===== config.mk =====
export PLATFORM = ihp-sg13g2
export DESIGN_NAME = controle_barramento_flat
export DESIGN_NICKNAME = d
export VERILOG_FILES = /design/src/rtl/pacote_coerencia.sv /design/src/rtl/controle_barramento_if.sv /design/src/rtl/arbitro_rr.sv /design/src/rtl/controle_barramento.sv /design/src/flat_wrapper.sv
export SDC_FILE = /design/constraint.sdc
export NUM_CORES = 1
export LEC_CHECK = 0
export ABC_AREA = 1
export CAP_MARGIN = 20
export CORE_UTILIZATION = 30
export DETAILED_ROUTE_END_ITERATION = 8
export DONT_BUFFER_PORTS = 1
export PLACE_DENSITY = 0.4
export SLEW_MARGIN = 10
export SYNTH_ARGS = -nofsm -noshare
export SYNTH_HDL_FRONTEND = slang
export SYNTH_HIERARCHICAL = 1
export SYNTH_SLANG_ARGS = --single-unit

===== constraint.sdc =====
create_clock -name clock -period 1 [get_ports clock]
set_input_delay 0.05 -clock clock [delete_from_list [all_inputs] [get_ports clock]]
set_output_delay 0.05 -clock clock [all_outputs]
set_load 0.03 [all_outputs]

===== src/rtl/pacote_coerencia.sv =====
// Shared coherence encodings: bus messages, MSI line states, processor ops,
// bus-controller FSM states and the requester eligibility rule.
package pacote_coerencia;

   typedef enum logic [1:0] {
      MSG_INVALIDAR  = 2'b00,
      MSG_READ_MISS  = 2'b01,
      MSG_WRITE_MISS = 2'b10,
      MSG_NENHUMA    = 2'b11
   } msg_t;

   typedef enum logic [1:0] {
      MSI_INVALIDO      = 2'b00,
      MSI_COMPARTILHADO = 2'b01,
      MSI_MODIFICADO    = 2'b10
   } msi_t;

   typedef enum logic [1:0] {
      OP_NENHUMA = 2'b00,
      OP_LEITURA = 2'b01,
      OP_ESCRITA = 2'b10
   } op_t;

   typedef enum logic [2:0] {
      OCIOSO,
      DIFUNDE,
      SNOOP,
      WRITEBACK,
      MEMORIA,
      CONCLUI
   } estado_t;

   function automatic logic elegivel(input logic pedido, input logic [1:0] msg);
      return pedido && (msg != MSG_NENHUMA);
   endfunction

endpackage


===== src/rtl/controle_barramento_if.sv =====
// Bus bundle between the coherence bus controller (master) and the
// requesters / snoopers / memory around it (slave).
interface controle_barramento_if #(
   parameter int ADDR_W = 8
);
   logic [1:0]        req;
   logic [1:0]        msg0;
   logic [1:0]        msg1;
   logic [ADDR_W-1:0] end0;
   logic [ADDR_W-1:0] end1;
   logic [1:0]        grant;
   logic [1:0]        bus_msg;
   logic [ADDR_W-1:0] bus_end;
   logic              bus_valido;
   logic              snoop_wb;
   logic              snoop_abort;
   logic              mem_req;
   logic              mem_we;
   logic              mem_ack;
   logic [1:0]        done;
   logic              erro;

   modport master (
      input  req, msg0, msg1, end0, end1, snoop_wb, snoop_abort, mem_ack,
      output grant, bus_msg, bus_end, bus_valido, mem_req, mem_we, done, erro
   );

   modport slave (
      output req, msg0, msg1, end0, end1, snoop_wb, snoop_abort, mem_ack,
      input  grant, bus_msg, bus_end, bus_valido, mem_req, mem_we, done, erro
   );
endinterface


===== src/rtl/arbitro_rr.sv =====
// Two-way round-robin arbiter; the pointer remembers the last winner, which
// gets lowest priority when both requesters are eligible.
module arbitro_rr (
   input  logic       clock,
   input  logic       reset,
   input  logic [1:0] elig,
   input  logic       atualiza,
   input  logic       vencedor_fim,
   output logic       algum,
   output logic       vencedor
);
   logic ultimo;

   // Reset value 1 makes P0 the favoured requester.
   always_ff @(posedge clock) begin
      if (reset)
         ultimo <= 1'b1;
      else if (atualiza)
         ultimo <= vencedor_fim;
   end

   always_comb begin
      algum = |elig;
      if (elig == 2'b11)
         vencedor = ~ultimo;
      else
         vencedor = elig[1];
   end
endmodule


===== src/rtl/controle_barramento.sv =====
// Snooping-bus controller: arbitrates P0/P1, broadcasts, handles write-back
// and memory access. Optional memory-ack watchdog under `BUS_TIMEOUT_EN.
module controle_barramento
   import pacote_coerencia::*;
#(
   parameter int ADDR_W         = 8,
   parameter int TIMEOUT_CICLOS = 16
) (
   input logic                  clock,
   input logic                  reset,
   controle_barramento_if.master bus
);
   estado_t           estado, prox;
   logic              dono;
   logic [1:0]        msg_q;
   logic [ADDR_W-1:0] end_q;
   logic              abort_q;
   logic [1:0]        elig;
   logic              algum;
   logic              vencedor;
   logic              esperando;
   logic              timeout;

   assign elig      = {elegivel(bus.req[1], bus.msg1), elegivel(bus.req[0], bus.msg0)};
   assign esperando = (estado == WRITEBACK) || (estado == MEMORIA);

   arbitro_rr u_arbitro (
      .clock        (clock),
      .reset        (reset),
      .elig         (elig),
      .atualiza     (estado == CONCLUI),
      .vencedor_fim (dono),
      .algum        (algum),
      .vencedor     (vencedor)
   );

`ifdef BUS_TIMEOUT_EN
   localparam int WD_W = $clog2(TIMEOUT_CICLOS + 1);
   logic [WD_W-1:0] wd;

   // Counter restarts whenever the FSM changes state, so WRITEBACK->MEMORIA
   // gets a fresh budget.
   always_ff @(posedge clock) begin
      if (reset)
         wd <= '0;
      else if (prox != estado)
         wd <= '0;
      else if (esperando)
         wd <= wd + 1'b1;
   end

   assign timeout = esperando && !bus.mem_ack && (wd == WD_W'(TIMEOUT_CICLOS - 1));
`else
   assign timeout = 1'b0;
`endif

   always_ff @(posedge clock) begin
      if (reset) begin
         estado  <= OCIOSO;
         dono    <= 1'b0;
         msg_q   <= MSG_NENHUMA;
         end_q   <= '0;
         abort_q <= 1'b0;
      end else begin
         estado <= prox;
         if (estado == OCIOSO && algum) begin
            dono  <= vencedor;
            msg_q <= vencedor ? bus.msg1 : bus.msg0;
            end_q <= vencedor ? bus.end1 : bus.end0;
         end
         if (estado == SNOOP)
            abort_q <= bus.snoop_abort;
      end
   end

   always_comb begin
      prox = estado;
      case (estado)
         OCIOSO:    if (algum) prox = DIFUNDE;
         DIFUNDE:   prox = SNOOP;
         SNOOP: begin
            if (msg_q == MSG_INVALIDAR)
               prox = CONCLUI;
            else if (bus.snoop_wb)
               prox = WRITEBACK;
            else
               prox = MEMORIA;
         end
         WRITEBACK: begin
            if (bus.mem_ack)
               prox = abort_q ? CONCLUI : MEMORIA;
            else if (timeout)
               prox = CONCLUI;
         end
         MEMORIA:   if (bus.mem_ack || timeout) prox = CONCLUI;
         CONCLUI:   prox = OCIOSO;
         default:   prox = OCIOSO;
      endcase
   end

   always_comb begin
      bus.grant      = '0;
      bus.bus_msg    = MSG_NENHUMA;
      bus.bus_end    = '0;
      bus.bus_valido = 1'b0;
      bus.mem_req    = esperando;
      bus.mem_we     = (estado == WRITEBACK);
      bus.done       = '0;
      bus.erro       = timeout;
      if (estado != OCIOSO)
         bus.grant = dono ? 2'b10 : 2'b01;
      if (estado == DIFUNDE) begin
         bus.bus_valido = 1'b1;
         bus.bus_msg    = msg_q;
         bus.bus_end    = end_q;
      end
      if (estado == CONCLUI)
         bus.done = dono ? 2'b10 : 2'b01;
   end
endmodule

===== src/flat_wrapper.sv =====
// flat-port wrapper written by rule: the top's interface ports become plain ports
module controle_barramento_flat import pacote_coerencia::*;
#(
   parameter int ADDR_W         = 8,
   parameter int TIMEOUT_CICLOS = 16
)
  (clock, reset, bus_req, bus_msg0, bus_msg1, bus_end0, bus_end1, bus_snoop_wb, bus_snoop_abort, bus_mem_ack, bus_grant, bus_bus_msg, bus_bus_end, bus_bus_valido, bus_mem_req, bus_mem_we, bus_done, bus_erro);
  controle_barramento_if #(.ADDR_W(ADDR_W)) bus_i ();
  input logic clock;
  input logic reset;
  input wire logic [$bits(bus_i.req)-1:0] bus_req;
  input wire logic [$bits(bus_i.msg0)-1:0] bus_msg0;
  input wire logic [$bits(bus_i.msg1)-1:0] bus_msg1;
  input wire logic [$bits(bus_i.end0)-1:0] bus_end0;
  input wire logic [$bits(bus_i.end1)-1:0] bus_end1;
  input wire logic [$bits(bus_i.snoop_wb)-1:0] bus_snoop_wb;
  input wire logic [$bits(bus_i.snoop_abort)-1:0] bus_snoop_abort;
  input wire logic [$bits(bus_i.mem_ack)-1:0] bus_mem_ack;
  output wire logic [$bits(bus_i.grant)-1:0] bus_grant;
  output wire logic [$bits(bus_i.bus_msg)-1:0] bus_bus_msg;
  output wire logic [$bits(bus_i.bus_end)-1:0] bus_bus_end;
  output wire logic [$bits(bus_i.bus_valido)-1:0] bus_bus_valido;
  output wire logic [$bits(bus_i.mem_req)-1:0] bus_mem_req;
  output wire logic [$bits(bus_i.mem_we)-1:0] bus_mem_we;
  output wire logic [$bits(bus_i.done)-1:0] bus_done;
  output wire logic [$bits(bus_i.erro)-1:0] bus_erro;
  assign bus_i.req = bus_req;
  assign bus_i.msg0 = bus_msg0;
  assign bus_i.msg1 = bus_msg1;
  assign bus_i.end0 = bus_end0;
  assign bus_i.end1 = bus_end1;
  assign bus_i.snoop_wb = bus_snoop_wb;
  assign bus_i.snoop_abort = bus_snoop_abort;
  assign bus_i.mem_ack = bus_mem_ack;
  assign bus_grant = bus_i.grant;
  assign bus_bus_msg = bus_i.bus_msg;
  assign bus_bus_end = bus_i.bus_end;
  assign bus_bus_valido = bus_i.bus_valido;
  assign bus_mem_req = bus_i.mem_req;
  assign bus_mem_we = bus_i.mem_we;
  assign bus_done = bus_i.done;
  assign bus_erro = bus_i.erro;
  controle_barramento #(.ADDR_W(ADDR_W), .TIMEOUT_CICLOS(TIMEOUT_CICLOS)) u_core (.clock(clock), .reset(reset), .bus(bus_i));
endmodule

==> Yosys cells after proc, flatten, opt, wreduce, memory -nomap -nowiden <==
Index checks and enable logic that the tools add are counted.
{ "op_classes": {"n_eq_ne": 11, "n_mux": 16, "n_bitwise": 1, "reduce_logical": 9} }
{ "ops": {"columns": ["op", "count"], "rows": [
  ["8-bit two-way mux", 2],
  ["3-bit two-way mux", 5],
  ["3-bit case mux with 5 select lines", 1],
  ["2-bit two-way mux", 5],
  ["2-bit != test (second input constant)", 4],
  ["3-bit by 2-bit equality test with 1-bit output (second input constant)", 2],
  ["3-bit equality test (second input constant)", 2],
  ["3-bit by 1-bit equality test with 1-bit output (second input constant)", 1],
  ["1-bit logical AND", 3],
  ["3-bit logical NOT", 1],
  ["1-bit two-way mux", 3],
  ["3-bit AND reduction", 1],
  ["3-bit nonzero test", 1],
  ["2-bit equality test (second input constant)", 1],
  ["2-bit logical NOT", 1],
  ["2-bit by 1-bit != test with 1-bit output (second input constant)", 1],
  ["2-bit OR reduction", 1],
  ["1-bit logical OR", 1],
  ["1-bit NOT", 1]
]} }
{ "word_totals": {"register_bits": 16, "output_inout_bits": 18} }

==> Longest topological paths before layout <==
Gate-level depths: netlist of the first run.
{ "logic_depth": {"ltp_word": 5, "depth_mapped": 10, "ltp_nobuf": 10} }

==> Modules after synthesis <==
Netlist of the first run, hierarchy kept.
{ "by_module_without_submodules": {"columns": ["module", "instances", "cells_per_inst", "area_per_inst_um2", "seq_area_each_um2"], "rows": [
  ["controle_barramento", 1, 128, 1796.3, 734.8],
  ["arbitro_rr", 1, 10, 119.8, 49.0]
]} }

==> Least setup slack after synthesis of the first run <==
Ideal clock, no wire load.
{ "synth_path": {"path_kind": "flip-flop to output port", "start": "register u_core.estado[0]", "end": "output port bus_bus_end[0]", "t_arrival_ps": 932, "required_ps": 950, "setup_slack_ps": 18, "stages_incl_launch_ff": 5, "path_cell_list": "dfrbpq_1 inv_2 nor3_2 inv_1 nor2b_1"} }
{ "synth_between": {"elab_chain_cells": 2} }
{ "synth_rtl": {"columns": ["item", "line_no", "source"], "rows": [
  ["start: declaration", "controle_barramento.sv:13", "estado_t estado, prox;"],
  ["start signal: assignment", "controle_barramento.sv:65", "estado <= prox;"],
  ["3-bit by 1-bit equality test with 1-bit output", "controle_barramento.sv:112", "if (estado == DIFUNDE) begin"],
  ["8-bit two-way mux", "controle_barramento.sv:112", null],
  ["end: declaration", "flat_wrapper.sv:21", "output wire logic [$bits(bus_i.bus_end)-1:0] bus_bus_end;"]
]} }
Every way passes these cells.

==> Worst setup path after layout of the first run <==
{ "layout_path": {"start": "register u_core.estado[0]", "end": "register u_core.estado[1]"} }
{ "layout_between": {"elab_chain_cells": 3} }
{ "layout_rtl": {"columns": ["item", "line_no", "source"], "rows": [
  ["3-bit equality test (tied with other cells)", "controle_barramento.sv:78", "case (estado)"],
  ["2-bit != test (no source line) / 2-bit by 1-bit != test with 1-bit output (equally long branches)", null, null],
  ["3-bit AND reduction (no source line)", null, null]
]} }
Several ways; a longest one is shown, not always the timed one.
A chain may end at the register's enable or synchronous reset.

==> results of run 1 <==
## power by group
group          switching, mW  total (mW)  internal [mW]
clock network          0.162       0.345          0.183
registers              0.105        1.29           1.19
logic                  0.701        1.24          0.543
## worst max-delay path: cells and delay by family (launching register included)
family | cells | cell delay (ns)
flip-flops | 1 | 0.21
AND/OR/NAND/NOR | 7 | 0.51
buffers and inverters | 1 | 0.09
## area by class of cell
type	count	area, µm²
Fill cell	409	3549
Multi-Input combinational cell	95	945.3
Sequential cell	16	789.3
Timing Repair Buffer	34	384.7
Tie cell	17	123.4
Inverter	18	123.4
Clock buffer	5	72.58
## stage by stage
stage	power [mW]	cell area, µm²
2_1_floorplan	2.110	2018
3_3_place_gp	2.353	2156
3_5_place_dp	2.360	2156
4_1_cts	2.753	2293
5_1_grt	3.076	2439
6_report	2.883	2439
## per-layer routing
| layer | global-route usage (%) | up-vias | part of all wire (%) |
|---|---|---|---|
| Metal1 | - | 534 | - |
| Metal2 | 9.820 | 394 | 49 |
| Metal3 | 8.746 | 0 | 51 |
| Metal4 | 0 | 0 | 0 |
| Metal5 | 0 | - | 0 |
## synthesized netlist by cell type
library cell,n
a21oi_2,8
nand3_1,4
buf_4,1
inv_1,13
nor2b_2,1
dfrbpq_1,16
nor2b_1,18
tiehi,2
a21oi_1,17
tielo,1
o21ai_1,13
nand2_1,13
nand2_2,3
nor2_1,7
buf_1,1
nor2_2,3
inv_4,2
and2_1,2
nand2b_1,1
nor3_1,2
mux2_1,2
nor3_2,1
buf_2,2
buf_8,2
inv_2,3
## sequential cells by signal (all words and copies together) (netlist names)
signal	count
u_core/u_arbitro/ultimo	1
u_core/estado	3
u_core/end_q	8
u_core/msg_q	2
u_core/dono	1
u_core/abort_q	1
## repair_timing
action | CTS | global route
setup buffers | 2 | 8
setup endpoints to repair | 10 | 22
hold buffers | 2 | 0
endpoints found under the hold margin | 4 | 0
pin swaps | 1 | 2
gates resized for setup | 6 | 21
## cells by family after synthesis
kind of cell	share of synthesized area, %
AO/OA/AOI/OAI	20.27
buffers and inverters	10.51
flip-flops	40.91
multiplexers	1.894
other	1.136
AND/OR/NAND/NOR	25.28
## worst paths after layout
check              startpoint                to  slack (ns)  cells past startpoint
max          u_core/estado[0]  u_core/estado[1]        0.05                      8
min               bus_end1[2]   u_core/end_q[2]        0.04                      2
min reg2reg    u_core/abort_q    u_core/abort_q        0.31                      2
max reg2reg  u_core/estado[0]  u_core/estado[1]        0.05                      8
==> metrics.txt, run 1 <==
DRT iter0 DRCs 54; cells after synthesis 138; Clock transition at path regs 0.04 ns; Syn-to-layout area delta 27.27%; Slew HR 93.28%; Final Skew 0.004601 ns; Yosys top cell by area dfrbpq_1; grt total ovfl 0; # nets final 214; Max Cap Viol 0; RSZ-0062 raised after global routing yes; die height 114.9 µm; Final setup viols 0; final worst path period share 94.58%; vias in the first global route 1,004; Port Buffer Count 0; drt pass-1 iters 3; CP required 1.06 ns; DR vias 928; crit-path cells buf_1, nand2_1, nor2b_2, nor2_2, nand2_1, nand2_2, nand2_1, nor2b_1; leading cell types in the layout, fill and taps excluded a21oi_1 (17), tiehi (16), buf_1 (15), nor2b_1 (15); CP startpoint kind flop; Initial Utilization 32.00%; Mapped Area 1916 µm²; CP max-delay cell dfrbpq_2; CP dominant cell by count nand2_1; syn avg cell area 13.88 µm²; Layout Cells excl Fill 185; # placed instances 168; Clk Latency, worst-skew pair 0.19 ns; routed vias/inst 5.016; register area share after synthesis 40.91%; Final GP Congestion 0.4974; die width 114.9 µm; DRC 0; setup total negative slack 0 ns; fin crit period 0.9458 ns; Setup WS post-layout 0.05423 ns; Routed Antenna Nets 0; Metal4 WL 0 µm; FP Rows 20; Final Max Slew Viols 0; initial antenna violation count 0; Yosys cell types 25; Num CTS Buffers 5; worst-path maximum fanout 3; CTS tree built; Core Box Area 5988 µm²; Yosys reg bits 16; status finished clean; layout cell share with drive strength beyond 1 30.27%; dpl hpwl 3340 µm; routed length on Metal2 2073 µm; antenna cells 0; pre-CTS setup slack 0.04327 ns; slowest stage delay, CP 0.21 ns; max-fanout violation count 0; top post-synthesis cells by area dfrbpq_1 (41%), nor2b_1 (8.5%), a21oi_1 (8.0%); WP data arrival 1.00 ns; fmax 1.057 GHz; Tapcells 0; Metal3 wire length 2154 µm; Clock Tree Buf Depth 2; Routed WL per cell 22.85 µm; maximum number of pins on one net before global-route repair 9; IO Count 45; routed wire length 4227 µm; die area 13,210 µm²; synth warn 5; Hold Crit Class input pin to flop; GR Util All Layers 4.622%; Clock Root Buffer buf_4; Fin Hold WS 0.03611 ns; final hold violation count 0; Max H-tree Level 2; global-route wire length before repair 6256 µm; final core occ 40.73%; Worst Max-Slew Pin Slew 0.1684 ns; pwr dens 1182 nW/µm²; CP Capture Type flop; Max IR drop VDD 0.01974 V; Crit Path Class flop to flop; commonest non-fill, non-tap cell in the layout a21oi_1; static leakage 230.8 nW; Synth top area share 40.91%; Num Clock Sinks 16
Power figures use the tool's default switching activity.
==> run 2: changes to the inputs <==
- PLACE_DENSITY: 0.4 -> 0.42
- SYNTH_HIERARCHICAL: 1 -> unset
- clock period: 1 -> 0.85 ns (I/O delays scaled with it)
==> metrics.txt, run 2 <==
Final Max Slew Viols 0; Hold Crit Class input pin to flop; layout cell share with drive strength beyond 1 43.78%; max-fanout violation count 0; Post-synth top cells nand2_1 (30), nor2_1 (27), nor2b_1 (18), dfrbpq_1 (16), o21ai_1 (12); Final Skew 0.006119 ns; # nets final 244; crit-path cells buf_8, nor3_2, inv_2, a21oi_2, buf_8, buf_16, nand2_2, nor2_2, nor2_2; Initial Utilization 30.77%; count leader, synth nand2_1; failing checks negative setup slack; DRT iter0 DRCs 66; pre-CTS setup slack -0.06304 ns; Primary FF master, synth dfrbpq_1; final worst path period share 114.3%; Clock transition at path regs 0.04 ns; slowest stage delay, CP 0.19 ns; Syn-to-layout area delta 58.29%; top post-synthesis cells by area dfrbpq_1 (40%), nand2_1 (11%), nor2_1 (10%); IO Count 45; Yosys reg bits 16; fillcell total 408; Tapcells 0; Crit Path Class flop to flop; multi-input logic area 1134 µm²; static leakage 226.4 nW; worst-path maximum fanout 7; Port Buffer Count 0; Routed Antenna Nets 0; GR Util All Layers 4.949%; Synth top area share 40.04%; Reg2Reg Setup Slack -0.12 ns; dpl cell area 2504 µm²; Clk Latency, worst-skew pair 0.19 ns; reg2reg end u_core.end_q[4]; final hold violation count 0; FF+latch area 789.3 µm²; commonest non-fill, non-tap cell in the layout buf_1; drt pass-1 iters 3; Setup crit end u_core.end_q[4]; Routed WL per cell 20.81 µm; Biggest register u_core.end_q; Finished Cell Area 3099 µm²; CTS tree built; Core Box Area 6363 µm²; R2R cell count 9; WP data arrival 1.04 ns; FP Rows 21; die area 13,410 µm²; global-route wire length before repair 7048 µm; syn avg cell area 13.05 µm²; Mapped Area 1958 µm²; antenna cells 0; Yosys cell types 20; Max IR drop VDD 0.006041 V; Num CTS Buffers 5; synth warn 1; biggest regs u_core.end_q: 8 flops, u_core.estado: 3 flops, u_core.msg_q: 2 flops; fmax 1.029 GHz; grt total ovfl 0; RSZ-0062 raised after global routing yes; max reg flops 8; Slew HR 93.68%; leading cell types in the layout, fill and taps excluded buf_1 (19), nand2_1 (18), nand2_2 (16), buf_8 (16), tiehi (16); Num Clock Sinks 16; Max Cap Viol 0; initial antenna violation count 0; cells after synthesis 150; CP startpoint kind flop; Yosys top cell by area dfrbpq_1; Setup WS post-layout -0.1216 ns; die height 115.8 µm; maximum number of pins on one net before global-route repair 9; reg-to-reg startpoint u_core.estado[1]; pwr dens 1459 nW/µm²; register area share after synthesis 40.04%; CP max-delay cell dfrbpq_2; Final GP Congestion 0.4924; vias in the first global route 1,099; die width 115.8 µm; dpl hpwl 3622 µm; Clock Root Buffer buf_4; Critical Path Start u_core.estado[1]; status finished with violations; routed vias/inst 4.811; CP required 0.92 ns; DRC 0; fin crit period 0.9716 ns; hold path cells 3; Max H-tree Level 2; DR vias 1,044; Clock Tree Buf Depth 2; CP Capture Type flop; Final setup viols 31; routed wire length 4516 µm; Worst Max-Slew Pin Slew 0.1585 ns
-- run 2: final cells by class --
class | instances | area share (%)
multi-input combinational | 114 | 36.59
timing repair buffer | 50 | 27.81
sequential | 16 | 25.47
tie | 17 | 3.981
inverter | 13 | 3.337
clock buffer | 7 | 2.810
-- run 2: worst min path at each step --
stage	startpoint	end	slack, ns
after floorplan	reset	u_core.dono	0.10
final	bus_end1[0]	u_core.end_q[0]	0.03
after global routing	bus_end1[0]	u_core.end_q[0]	0.01
after global placement	reset	u_core.dono	0.10
after detailed placement	reset	u_core.dono	0.11
after CTS	bus_end1[6]	u_core.end_q[6]	0.01
-- run 2: critical path, delay by kind of cell (launching register included) --
| family | cells | cell delay, ns |
|---|---|---|
| buffers and inverters | 4 | 0.32 |
| and+or+nand+nor | 4 | 0.26 |
| DFF | 1 | 0.19 |
| AOI/OAI and AO/OA | 1 | 0.08 |
-- run 2: power breakdown --
group | internal (mW) | switching, mW
Sequential | 1.39 | 0.141
Clock | 0.242 | 0.182
Combinational | 1.45 | 1.11
-- run 2: repair_timing --
item	in CTS	in global routing
cloned	0	0
setup buffers	9	2
hold endpoints to repair	4	0
setup endpoints to repair	33	33
resized for setup	54	12
pin swaps	28	18
hold buffers	2	0
-- run 2: stage by stage --
| step | hold slack (ns) | utilization, % | cells | TNS (ns) | total power, mW |
|---|---|---|---|---|---|
| global route | 0.01239 | 48.70 | 217 | -4.757 | 4.785 |
| CTS | 0.01435 | 47.79 | 216 | -2.536 | 4.439 |
| floorplan | 0.1012 | - | 165 | -0.05019 | 2.647 |
| finish | 0.02877 | 48.70 | 217 | -2.575 | 4.521 |
| detailed placement | 0.1067 | 39.35 | 200 | -0.6355 | 3.190 |
| global placement | 0.1039 | 39.35 | 200 | -0.1651 | 3.182 |
-- run 2: kinds of logic (layout without fill, tap and decap cells) --
kind of cell,after synthesis,count (layout),synth area share [%]
compound gates,17,17,8.712
simple gates,97,97,41.89
other cells,2,17,0.7414
buf+inv,18,70,8.619
flops,16,16,40.04
-- run 2: layer usage --
layer	routed length [µm]	track usage [%]	vias up
Metal1	-	-	599
Metal2	2575	13.00	437
Metal3	1926	7.520	8
Metal4	14	0	0
Metal5	0	0	-
